--- config.mk ---
export PLATFORM = asap7
export DESIGN_NAME = clk_div_n
export DESIGN_NICKNAME = d
export VERILOG_FILES = /design/src/rtl/clk_div_pkg.sv /design/src/rtl/clk_div_negff.sv /design/src/rtl/clk_div_n.sv
export SDC_FILE = /design/constraint.sdc
export NUM_CORES = 1
export LEC_CHECK = 0
export BUFFER_PORTS_ARGS = -buffer_cell BUFx2_ASAP7_75t_R
export CAP_MARGIN = 10
export CELL_PAD_IN_SITES_DETAIL_PLACEMENT = 0
export CELL_PAD_IN_SITES_GLOBAL_PLACEMENT = 1
export CORE_UTILIZATION = 46
export CORNER = TC
export CTS_CLUSTER_SIZE = 20
export DETAILED_ROUTE_END_ITERATION = 10
export PLACE_DENSITY = 0.77
export RECOVER_POWER = 100
export SYNTH_ARGS = -nofsm -noshare
export SYNTH_HDL_FRONTEND = slang
export SYNTH_HIERARCHICAL = 1
export SYNTH_MINIMUM_KEEP_SIZE = 0
export SYNTH_SLANG_ARGS = --single-unit
--- constraint.sdc ---
# times in ps, capacitances in fF
create_clock -name clk -period 380 [get_ports clk]
set_input_delay 19 -clock clk [delete_from_list [all_inputs] [get_ports clk]]
set_output_delay 19 -clock clk [all_outputs]
set_load 0.5 [all_outputs]
--- src/rtl/clk_div_pkg.sv ---
// Shared constants and the half-period helper for the programmable 50% duty divider.
// Imported by clk_div_n; the negedge flop needs none of it.
package clk_div_pkg;

  localparam int DEF_WIDTH = 8;
  localparam int MIN_DIV   = 2;

  typedef struct packed {
    logic [31:0] half;  // floor(N/2)
    logic        odd;   // N is odd, so the half-cycle stretch flop is needed
  } half_t;

  function automatic half_t half_period(input logic [31:0] n);
    half_t r;
    r.half = {1'b0, n[31:1]};
    r.odd  = n[0];
    return r;
  endfunction

endpackage

--- src/rtl/clk_div_negff.sv ---
// Single-bit falling-edge flop with synchronous active-high clear.
// It stretches the divided clock by half an input cycle for odd divisors.
module clk_div_negff (
  input  logic clk,
  input  logic rst,
  input  logic d,
  output logic q
);

  always_ff @(negedge clk) begin
    if (rst) begin
      q <= 1'b0;
    end else begin
      q <= d;
    end
  end

endmodule

--- src/rtl/clk_div_n.sv ---
// Runtime-programmable integer clock divider, exact 50% duty for odd and even N,
// with a wrap-aligned divisor reload, run enable and a once-per-period tick.
module clk_div_n
  import clk_div_pkg::*;
#(
  parameter int WIDTH       = DEF_WIDTH,
  parameter int DEFAULT_DIV = 5
) (
  input  logic             clk,
  input  logic             rst,
  input  logic             en,
  input  logic [WIDTH-1:0] div_in,
  input  logic             div_load,
  output logic             div_ack,
  output logic             div_err,
  output logic [WIDTH-1:0] div_active,
  output logic [WIDTH-1:0] ph,
  output logic             tick,
  output logic             f
);

  localparam logic [WIDTH-1:0] RST_DIV   = WIDTH'(DEFAULT_DIV);
  localparam logic [WIDTH-1:0] ONE       = WIDTH'(1);
  localparam logic [WIDTH-1:0] MIN_DIV_W = WIDTH'(MIN_DIV);

  // Load handshake: div_load is a one-cycle request with no ready; a legal div_in
  // is held in the pending register (last request wins) until the next period wrap,
  // or the next posedge when idle, where div_ack pulses; an illegal one pulses div_err.

  logic             f_p;
  logic             f_n;
  logic             pend;
  logic [WIDTH-1:0] pend_div;
  logic [WIDTH-1:0] last_ph;
  logic [WIDTH-1:0] ph_next;
  logic [WIDTH-1:0] new_last;
  logic             at_wrap;
  logic             load_ok;
  logic             load_bad;
  logic             apply;
  half_t            cur_h;

  always_comb begin
    cur_h    = half_period(32'(div_active));
    last_ph  = div_active - ONE;
    at_wrap  = (ph == last_ph);
    ph_next  = at_wrap ? '0 : ph + ONE;
    load_ok  = div_load && (div_in >= MIN_DIV_W);
    load_bad = div_load && !load_ok;
    apply    = pend && (at_wrap || !en);
    new_last = pend_div - ONE;
  end

  always_ff @(posedge clk) begin
    if (rst) begin
      div_active <= RST_DIV;
      ph         <= RST_DIV - ONE;
      f_p        <= 1'b0;
      tick       <= 1'b0;
      div_ack    <= 1'b0;
      div_err    <= 1'b0;
      pend       <= 1'b0;
      pend_div   <= RST_DIV;
    end else begin
      div_ack <= apply;
      div_err <= load_bad;
      if (apply) begin
        div_active <= pend_div;
        pend       <= 1'b0;
        tick       <= 1'b0;
        if (en) begin
          // First cycle of the new period; 0 < floor(N/2) for every legal N.
          ph  <= '0;
          f_p <= 1'b1;
        end else begin
          ph  <= new_last;
          f_p <= 1'b0;
        end
      end else if (en) begin
        ph   <= ph_next;
        f_p  <= (32'(ph_next) < cur_h.half);
        tick <= (ph_next == last_ph);
      end else begin
        ph   <= last_ph;
        f_p  <= 1'b0;
        tick <= 1'b0;
      end
      // A request landing on the apply edge survives as the next pending value.
      if (load_ok) begin
        pend     <= 1'b1;
        pend_div <= div_in;
      end
    end
  end

  clk_div_negff u_negff (
    .clk (clk),
    .rst (rst),
    .d   (f_p & cur_h.odd),
    .q   (f_n)
  );

  assign f = f_p | f_n;

endmodule

==> out/results.txt, run 1 <==
total of warnings raised by yosys -> 33
hold crit path type -> in -> reg
Worst R2R Path Depth -> 9
storage element area -> 8.75 sq um
CTS Buf Count -> 5
footprint of the multi-input gates -> 24.0 sq um
fin nets -> 357
setup ws final -> 10.2 ps
critical path type -> reg -> out
Final HPWL DP -> 582 microns
M2 Wirelength -> 309 microns
Max Used Layer -> M5
Max Clock Freq -> 2710 MHz
clock latency on the worst-skew pair -> 53 ps
max-slew violations -> 0
synthesized area per cell -> 0.121 sq um
RSZ-0062 raised after global routing -> false
Critical Path AT -> 351 ps
PortBufs -> 31
Rel. slew slack -> 0.706
Initial Utilization -> 0.476
minimum clock period -> 370 ps
Cell variety after synth -> 41
final RePlAce weighted congestion -> 0.561
first-pass GRT wire length -> 1.16 mm
Die Y -> 10.9 microns
WHS -> 6.53 ps
Routed Antenna Nets -> 0
asr flop ratio synth -> 0
Layout Skew -> 6.34 ps
Syn Inst Count -> 301
WHS Path Cells -> 3
# H-tree levels -> 2
M4 routed WL -> 42 microns
status -> completed
ratio of cells with drive above 1 in the final layout -> 0.480
commonest non-fill, non-tap cell in the layout -> BUFx2
setup violators final -> 0
Layout Cells excl Fill -> 410
commonest non-fill, non-tap cells in the layout -> 52 x BUFx2, 38 x AO21x1, 32 x INVx1, 29 x DFFHQNx1, 23 x XNOR2x2
M3 WL -> 367 microns
die width -> 10.9 microns
TritonRoute pass-1 iters -> 3
Remaining Overflow, GRT -> 0
die area -> 119 sq um
CTS Buffer Depth -> 2
WP data required -> 361 ps
P&R area growth vs syn -> 13.3%
FF+latch count, synth -> 30
residual DRC count -> 0
clock slew at the register clock pins of the worst setup and hold paths -> 30 ps
Leak Pwr -> 39.3 nW
row count -> 32
Post-CTS Setup Bufs -> 0
Sum Neg Setup Slack -> 0 ps
root buf cell -> BUFx2
number of global-route vias before repair -> 2406
Post-Place Worst Slack -> 13.5 ps
number of fill cells -> 447
ys flop type -> DFFHQNx1
via count -> 2667
Mapped Nets -> 313
Ports -> 32
type of element launching the critical path -> register
synthesized area -> 36.4 sq um
ANT cells -> 0
Final Hold Vio Count -> 0
routed wire length -> 734 microns
Worst VDD drop -> 1870 uV
Least-Margin Pin Slew -> 94.0 ps
Initial DRC Count -> 74
Core Util, Final -> 0.539
CTS tree -> built
Via density -> 6.50
Setup crit end kind -> output pin
pwr dens -> 8060 mW/mm^2
CTS Sinks -> 30
dpl cells -> 394
Std-Cell Core Area -> 76.5 sq um
post-synthesis sequential area ratio -> 0.240
MaxCap Viol Count -> 0
period utilization -> 0.973
gr usage total -> 0.0752
routed len/inst -> 1.79 microns
largest net degree at the start of global routing -> 20
crit path max fanout -> 1
==> state kept, by name, summed over array words and instances, names as in the netlist <==
register    cells
div_active      8
pend_div        8
ph              8
div_ack         1
div_err         1
f_p             1
pend            1
tick            1
u_negff/q       1
==> metal layers <==
metal	global-route usage	up-vias
M1	-	1102
M2	0.170	1439
M3	0.156	104
M4	0.0191	22
M5	0.0177	0
M6	0	0
M7	0	-
==> area by class of cell <==
| class | instances | area share |
|---|---|---|
| Clock buffer | 7 | 0.0187 |
| Clock inverter | 1 | 0.00177 |
| Inverter | 34 | 0.0368 |
| Multi-Input combinational cell | 217 | 0.581 |
| Sequential cell | 30 | 0.212 |
| Tap cell | 64 | 0.0452 |
| Timing Repair Buffer | 57 | 0.104 |
==> critical path, cell delays in order, from the launching register on <==
cell      delay (ps)
DFFLQNx1          59
INVx1             10
INVx1              9
NAND2x1           10
BUFx3             19
==> worst paths after layout <==
kind                       from  slack [ps]             to
setup / recovery      u_negff/q          10              f
hold reg to reg     pend_div[2]          83  div_active[2]
setup reg to reg  div_active[1]          11            f_p
hold / removal        div_in[0]           7    pend_div[0]
==> synth_stat cells, types with 3 or more instances <==
cell | count | area, sq um
XOR2x2 | 3 | 0.481
AO32x1 | 3 | 0.350
NAND3x1 | 3 | 0.481
OAI21x1 | 6 | 0.700
OR2x2 | 8 | 0.700
BUFx2 | 7 | 0.510
DFFHQNx1 | 29 | 8.46
INVx2 | 3 | 0.175
OR3x1 | 3 | 0.262
BUFx3 | 3 | 0.262
AND2x2 | 20 | 1.75
NAND2x1 | 14 | 1.22
AND3x1 | 15 | 1.31
OA211x2 | 15 | 1.75
AND4x2 | 4 | 0.467
NOR2x1 | 19 | 1.66
BUFx4f | 3 | 0.350
AOI211x1 | 3 | 0.525
INVx1 | 31 | 1.36
BUFx6f | 6 | 0.875
AO21x1 | 38 | 3.32
OA21x2 | 13 | 1.33
AND4x1 | 3 | 0.306
XNOR2x2 | 23 | 3.69
==> metrics by stage <==
stage / power [W] / area (sq um)
floorplan: 0.000243 / 36.4
global placement: 0.000266 / 39.9
detailed placement: 0.000265 / 39.9
CTS: 0.000334 / 41.3
global route: 0.000343 / 41.2
finish: 0.000333 / 41.2
==> report_power, final <==
part	switching [W]	internal, W
Sequential	0.00000999	0.000104
Combinational	0.0000710	0.0000770
Clock	0.0000340	0.0000363
==> what timing repair did <==
action / CTS / global route
endpoints found under the setup margin: 0 / 1
hold buffers: 7 / 1
endpoints found under the hold margin: 7 / 1
gates resized for setup: 0 / 1
==> cells by family (layout without fill, tap and decap cells) <==
family                   count (synthesis)  after routing  share of synthesized area
XOR/XNOR                                28             28                      0.124
adder cells (fa/ha/maj)                  1              1                    0.00360
buffers and inverters                   54             99                      0.102
AND/OR/NAND/NOR                        100            100                      0.272
AO/OA/AOI/OAI                           88             88                      0.258
flip-flops                              30             30                      0.240
No activity file was read; power rests on OpenSTA's default activity.
==> run 2, diff against run 1 <==
--- a/config.mk
+++ b/config.mk
@@ -13,10 +13,8 @@
 export CORNER = TC
 export CTS_CLUSTER_SIZE = 20
 export DETAILED_ROUTE_END_ITERATION = 10
-export PLACE_DENSITY = 0.77
+export PLACE_DENSITY = 0.78
 export RECOVER_POWER = 100
 export SYNTH_ARGS = -nofsm -noshare
 export SYNTH_HDL_FRONTEND = slang
-export SYNTH_HIERARCHICAL = 1
-export SYNTH_MINIMUM_KEEP_SIZE = 0
 export SYNTH_SLANG_ARGS = --single-unit
==> run 2 against run 1 <==
Effect of this change:
- first-iteration DRC count shrank 22%
- highest routed layer unchanged
- via count is 1.5% lower
- sequential share of layout area shrank 0.075 points
==> out/results.txt, run 2 <==
status -> completed
synthesized area -> 34.2 sq um (-6.1%)
M3 WL -> 360 microns (-1.9%)
combinational power share -> 0.410 (-0.035)
largest net degree at the start of global routing -> 21 (+5.0%)
Cell variety after synth -> 37 (-9.8%)
ranking of synthesized cells by area -> DFFHQNx1 25%, XNOR2x2 11%, OA211x2 7.5%, NAND2x1 7.2%, AO21x1 5.1%
Layout Skew -> 4.96 ps (-1.37 ps)
CTS tree -> built
Worst VDD drop -> 2070 uV (+10%)
Power, Total -> 0.000321 W (-3.6%)
critical path type -> reg -> reg
FF+latch count, synth -> 30 (unchanged)
TritonRoute pass-1 iters -> 4 (+1)
crit path cell chain -> AND4x2 > XNOR2x2 > OA211x2 > OA211x2 > BUFx6f > AO21x1 > AO32x1 > OR4x1 > OA21x2
Initial DRC Count -> 58 (-22%)
CP Buf/Inv Count -> 1 (-2)
Via density -> 6.50 (about the same)
routed wire length -> 726 microns (-1.1%)
routed len/inst -> 1.80 microns (+0.38%)
die area -> 113 sq um (-5.0%)
P_int -> 0.000219 W (+0.48%)
power share of the sequential group -> 0.346 (+0.003)
CTS Buffer Depth -> 2 (unchanged)
simple-gate portion of the synthesized area -> 0.260 (-0.0122)
Die Y -> 10.6 microns (-2.5%)
Yosys top cell area share -> 0.247 (+0.0150)
post-synthesis xor/xnor area fraction -> 0.160 (+0.0357)
M4 usage -> 0.0232 (+0.00416)
Final Hold Vio Count -> 0 (unchanged)
Syn Inst Count -> 278 (-7.6%)
die width -> 10.6 microns (-2.5%)
Initial Utilization -> 0.476 (about the same)
Worst path most repeated cell -> OA211x2
largest family of logic cells by synthesized area -> simple AND/OR/NAND/NOR gates
total of warnings raised by yosys -> 1 (-97%)
placed cell areas -> 39.6 sq um (-0.91%)
top flop regs -> div_active x8, pend_div x8, ph x8
commonest non-fill, non-tap cell in the layout -> BUFx2
period utilization -> 0.981 (+0.00746)
sw power -> 0.000102 W (-11%)
Leak Pwr -> 40.1 nW (+2.0%)
final instance area -> 41.4 sq um (+0.35%)
slowest CP cell -> DFFHQNx1
hold crit path type -> in -> reg
Final HPWL DP -> 555 microns (-4.7%)
synthesized area per cell -> 0.123 sq um (+1.7%)
fin nets -> 353 (-1.1%)
M2 Wirelength -> 301 microns (-2.6%)
Critical Path AT -> 422 ps (+71 ps)
post-synthesis sequential area ratio -> 0.256 (+0.0156)
Ports -> 32 (unchanged)
setup violators final -> 0 (unchanged)
number of global-route vias before repair -> 2463 (+2.4%)
crit path max fanout -> 6 (+5)
ys flop type -> DFFHQNx1
layer with the highest usage -> M2
minimum clock period -> 373 ps (+2.84 ps)
ANT cells -> 0 (unchanged)
Least-Margin Pin Slew -> 122 ps (+27.6 ps)
root buf cell -> BUFx2
PortBufs -> 31 (unchanged)
residual DRC count -> 0 (unchanged)
WHS -> 5.10 ps (-1.43 ps)
Max Clock Freq -> 2680 MHz (-1.0%)
max-slew violations -> 0 (unchanged)
RSZ-0062 raised after global routing -> true
switching share of total power -> 0.318 (-0.0276)
clock latency on the worst-skew pair -> 51 ps (about the same)
M2 Usage GRT -> 0.186 (+0.0168)
Crit path largest cell delay -> 69 ps (+10 ps)
Rel. slew slack -> 0.620 (-0.0863)
asr flop ratio synth -> 0 (unchanged)
M4 routed WL -> 52 microns (+24%)
Clock power frac -> 0.244 (+0.032)
Mapped Nets -> 290 (-7.3%)
complex-gate fraction of the synthesized area -> 0.241 (-0.0169)
CTS Sinks -> 30 (unchanged)
Std-Cell Core Area -> 71.9 sq um (-6.1%)
clock slew at the register clock pins of the worst setup and hold paths -> 32 ps (+2 ps)
post-synthesis adder-cell area fraction -> 0.00384 (+0.000233)
row count -> 31 (-3.1%)
Setup crit end kind -> register
type of element launching the critical path -> register
ratio of cells with drive above 1 in the final layout -> 0.520 (+0.0407)
Routed Antenna Nets -> 0 (unchanged)
Yosys top cell by area -> DFFHQNx1
Synth top cells by count -> 29 x DFFHQNx1, 28 x NAND2x1, 24 x INVx1, 24 x XNOR2x2, 22 x OA211x2
most frequent cell after synthesis -> DFFHQNx1
pwr dens -> 7750 mW/mm^2 (-3.9%)
WP data required -> 429 ps (+68 ps)
delay-heaviest family, CP -> compound AO/OA/AOI/OAI gates
gr usage total -> 0.0814 (+0.00620)
MaxCap Viol Count -> 0 (unchanged)
final RePlAce weighted congestion -> 0.577 (+2.9%)
# H-tree levels -> 2 (unchanged)
P&R area growth vs syn -> 21.0%
via count -> 2627 (-1.5%)
number of fill cells -> 420 (-6.0%)
M3 Use GR -> 0.166 (+0.0101)
commonest non-fill, non-tap cells in the layout -> 56 x BUFx2, 29 x DFFHQNx1, 28 x NAND2x1, 24 x INVx1, 24 x XNOR2x2
CTS Buf Count -> 5 (unchanged)
first-pass GRT wire length -> 1.16 mm (-0.26%)
Remaining Overflow, GRT -> 0 (unchanged)
==> run 2: cell types whose count changed in the layout (fill, tap and decap cells not counted), sizes merged, moves of 4 or more <==
| cell | before | now |
|---|---|---|
| XOR2 | 3 | 9 |
| OR3 | 3 | 8 |
| AND4 | 7 | 3 |
| AO21 | 40 | 20 |
| NAND2 | 16 | 28 |
| BUF | 64 | 78 |
| NOR2 | 19 | 15 |
| INV | 35 | 28 |
| OA211 | 15 | 23 |
| AND2 | 22 | 12 |
==> run 2: cell type report <==
cell class / instances / area (sq um) / area share
Clock buffer: 7 / 0.875 / 0.0211
Timing Repair Buffer: 71 / 5.72 / 0.138
Sequential cell: 30 / 8.75 / 0.211
Clock inverter: 1 / 0.0729 / 0.00176
Tap cell: 62 / 1.81 / 0.0437
Inverter: 27 / 1.24 / 0.0299
Multi-Input combinational cell: 206 / 22.9 / 0.554
==> run 2: cell families after synthesis <==
group / after synthesis
compound gates: 75
simple gates: 95
buf+inv: 43
flops: 30
xor+xnor: 34
fa+ha+maj: 1
==> run 2: worst paths after layout <==
check,cells past startpoint,to,start,slack (ps)
setup / recovery,9,f_p,div_active[3],7
hold / removal,3,pend_div[0],div_in[0],5
setup reg to reg,9,f_p,div_active[3],7
hold reg to reg,2,div_active[0],pend_div[0],79
==> run 2: power by group through the flow <==
| stage | clock [W] | sequential, W | combinational, W |
|---|---|---|---|
| 6_report | 0.0000784 | 0.000111 | 0.000131 |
| 5_1_grt | 0.0000817 | 0.000112 | 0.000137 |
| 4_1_cts | 0.0000788 | 0.000111 | 0.000131 |
| 3_5_place_dp | 0 | 0.000115 | 0.000127 |
| 3_3_place_gp | 0 | 0.000115 | 0.000127 |
| 2_1_floorplan | 0 | 0.000113 | 0.000108 |
==> run 2: worst register-to-register path, stage by stage, from the launching register on <==
cell and delay [ps]:
DFFHQNx1 69, AND4x2 44, XNOR2x2 36, OA211x2 36
OA211x2 51, BUFx6f 26, AO21x1 19, AO32x1 29
OR4x1 37, OA21x2 24
==> run 2: through the flow <==
step | cells | TNS (ps) | worst slack, ps | util
3_3_place_gp | 384 | 0 | 4.83 | 0.551
5_1_grt | 404 | -3.27 | -1.66 | 0.576
3_5_place_dp | 384 | 0 | 1.54 | 0.551
6_report | 404 | 0 | 7.37 | 0.576
4_1_cts | 402 | 0 | 6.70 | 0.575
2_1_floorplan | 278 | -5.79 | -2.91 | -
==> run 2: timing repair <==
| action | 4_1_cts | 5_1_grt |
|---|---|---|
| pin swaps | 1 | 3 |
| gates resized for setup | 0 | 2 |
| setup buffers | 1 | 1 |
| hold buffers | 8 | 1 |
| cloned | 1 | 0 |
| hold endpoints to repair | 9 | 1 |
| setup endpoints to repair | 1 | 2 |
==> run 2: layer usage <==
| layer | vias up | part of all wire |
|---|---|---|
| M7 | - | 0 |
| M1 | 1076 | - |
| M2 | 1428 | 0.41 |
| M6 | 0 | 0 |
| M5 | 0 | 0.017 |
| M3 | 108 | 0.50 |
| M4 | 15 | 0.072 |
==> run 3, diff against run 2 <==
--- a/config.mk
+++ b/config.mk
@@ -9,10 +9,12 @@
 export CAP_MARGIN = 10
 export CELL_PAD_IN_SITES_DETAIL_PLACEMENT = 0
 export CELL_PAD_IN_SITES_GLOBAL_PLACEMENT = 1
+export CORE_ASPECT_RATIO = 2
 export CORE_UTILIZATION = 46
 export CORNER = TC
 export CTS_CLUSTER_SIZE = 20
 export DETAILED_ROUTE_END_ITERATION = 10
+export HOLD_SLACK_MARGIN = 15.0
 export PLACE_DENSITY = 0.78
 export RECOVER_POWER = 100
 export SYNTH_ARGS = -nofsm -noshare
==> run 3 against run 2 <==
Effect of this change:
- design area increased by 3.0%
- die area increased by 1.8%
- total power decreased by 3.4%
- critical path depth increased by 1
- clock power decreased by 16%
- first-iteration DRC count increased by 21%
- global-route usage increased by 0.16 points
- non-clock buffer count increased by 10
- hold slack improved by 17 ps
- via count increased by 1.1%
- fmax increased by 0.86%
- wire length increased by 5.1%
- critical endpoint unchanged
==> out/results.txt, run 3 (synthesis gave the netlist of run 2 again) <==
M2 Wirelength -> 247 microns (-18%)
top flop regs -> div_active x8, pend_div x8, ph x8
ratio of cells with drive above 1 in the final layout -> 0.523 (+0.00226)
power share of the sequential group -> 0.359 (+0.013)
dpl cells -> 407 (+6.0%)
critical path type -> reg -> reg
Least-Margin Pin Slew -> 125 ps (+3.83 ps)
Setup crit end kind -> register
residual DRC count -> 0 (unchanged)
routed len/inst -> 1.73 microns (-3.5%)
Std-Cell Core Area -> 71.9 sq um (about the same)
Routed Antenna Nets -> 0 (unchanged)
Clock power frac -> 0.214 (-0.030)
crit path cell chain -> BUFx3 > AND5x2 > XNOR2x1 > NOR3x1 > OA211x2 > BUFx6f > AO21x1 > AO32x1 > OR4x1 > OA21x2
footprint of the multi-input gates -> 22.9 sq um (-0.32%)
CTS Buffer Depth -> 2 (unchanged)
commonest non-fill, non-tap cell in the layout -> BUFx2
die width -> 8.10 microns (-24%)
MaxCap Viol Count -> 0 (unchanged)
clock latency on the worst-skew pair -> 57 ps (+5 ps)
clock slew at the register clock pins of the worst setup and hold paths -> 20 ps (-13 ps)
Ports -> 32 (unchanged)
Max Clock Freq -> 2710 MHz (+0.86%)
slowest CP cell -> DFFHQNx1
sw power -> 0.000101 W (-1.4%)
Crit path largest cell delay -> 66 ps (-3 ps)
first-pass GRT wire length -> 1.18 mm (+1.8%)
row count -> 44 (+42%)
P_int -> 0.000209 W (-4.4%)
Final HPWL DP -> 603 microns (+8.6%)
number of global-route vias before repair -> 2555 (+3.7%)
Leak Pwr -> 40.4 nW (+0.72%)
CTS resizes -> 0 (unchanged)
Rel. slew slack -> 0.608 (-0.0120)
Post-Place Worst Slack -> 0.129 ps (-1.41 ps)
largest net degree at the start of global routing -> 21 (unchanged)
P&R area growth vs syn -> 24.6%
hold crit path type -> in -> reg
delay-heaviest family, CP -> compound AO/OA/AOI/OAI gates
Initial DRC Count -> 70 (+21%)
Initial Utilization -> 0.476 (about the same)
CP Buf/Inv Count -> 2 (+1)
max-slew violations -> 0 (unchanged)
number of fill cells -> 424 (+0.95%)
Layout Cells excl Fill -> 440 (+8.9%)
combinational power share -> 0.428 (+0.018)
Max Used Layer -> M5
WP data required -> 432 ps (+3 ps)
Power, Total -> 0.000310 W (-3.4%)
TritonRoute pass-1 iters -> 3 (-1)
Die Y -> 14.2 microns (+34%)
switching share of total power -> 0.325 (+0.00691)
CTS tree -> built
period utilization -> 0.972 (-0.00835)
final RePlAce weighted congestion -> 0.521 (-9.8%)
status -> completed
gr usage total -> 0.0830 (+0.00165)
Via density -> 6.04 (-7.1%)
setup ws final -> 10.5 ps (+3.17 ps)
reg2reg setup slack -> 11 ps (+3 ps)
via count -> 2657 (+1.1%)
RSZ-0062 raised after global routing -> false
storage element area -> 8.75 sq um (unchanged)
root buf cell -> BUFx4
setup violators final -> 0 (unchanged)
die area -> 115 sq um (+1.8%)
ANT cells -> 0 (unchanged)
commonest non-fill, non-tap cells in the layout -> 62 x BUFx2, 29 x DFFHQNx1, 28 x NAND2x1, 26 x INVx1, 24 x XNOR2x2
PortBufs -> 31 (unchanged)
# H-tree levels -> 2 (unchanged)
Remaining Overflow, GRT -> 0 (unchanged)
CTS Buf Count -> 5 (unchanged)
M4 routed WL -> 35 microns (-33%)
crit path max fanout -> 5 (-1)
Worst VDD drop -> 1420 uV (-31%)
Critical Path AT -> 422 ps (about the same)
type of element launching the critical path -> register
M3 WL -> 460 microns (+28%)
Final Hold Vio Count -> 0 (unchanged)
routed wire length -> 763 microns (+5.1%)
fin nets -> 363 (+2.8%)
minimum clock period -> 369 ps (-3.17 ps)
CTS Sinks -> 30 (unchanged)
Sum Neg Setup Slack -> 0 ps (unchanged)
WHS -> 22.5 ps (+17.4 ps)
Layout Skew -> 4.40 ps (-0.566 ps)
pwr dens -> 7260 mW/mm^2 (-6.3%)
[run 3: changes by cell type in the layout (fill, tap and decap cells not counted), moves of 2 or more]
cell   previous run  this run
BUFx4             0         5
BUFx3            17        15
INVx1            24        26
BUFx2            56        62
[run 3: repair_timing]
item	CTS	global route
gates cloned	0	1
pin swaps	0	1
hold buffers	20	0
endpoints found under the setup margin	1	1
endpoints found under the hold margin	15	0
setup buffers	3	1
[run 3: final timing paths]
path                                 endpoint          start  depth (start not counted)
worst max-delay path                      f_p  div_active[1]                         10
worst min-delay path              pend_div[3]      div_in[3]                          4
worst max register to register            f_p  div_active[1]                         10
worst min register to register  div_active[0]    pend_div[0]                          2
[run 3: cell type report]
type,count,share of cell area
multi-input combinational,206,0.536
timing repair buffer,81,0.152
clock inverter,1,0.00171
clock buffer,7,0.0164
inverter,27,0.0280
sequential,30,0.205
tap,88,0.0602
[run 3: tightest hold or removal path, delay by kind of cell]
kind	cells	cell delay [ps]
buf+inv	2	33
simple gates	1	19
compound gates	1	20
[run 3: routing by layer]
layer / global-route usage / vias to the layer above
M7: 0 / -
M6: 0 / 0
M5: 0.0268 / 0
M4: 0.0178 / 24
M3: 0.213 / 87
M2: 0.137 / 1451
M1: - / 1095
[run 3: power by group through the flow]
stage               sequential, W  combinational, W  clock (W)
global placement         0.000115          0.000128          0
floorplan                0.000113          0.000108          0
CTS                      0.000111          0.000132  0.0000667
detailed placement       0.000115          0.000128          0
finish                   0.000111          0.000132  0.0000661
global route             0.000112          0.000138  0.0000694
[run 3: per-stage QoR]
step	instance area [sq um]	util
final	42.6	0.593
after global routing	42.6	0.593
after CTS	42.6	0.593
after detailed placement	40.1	0.559
after global placement	40.1	0.559
after floorplan	34.4	-
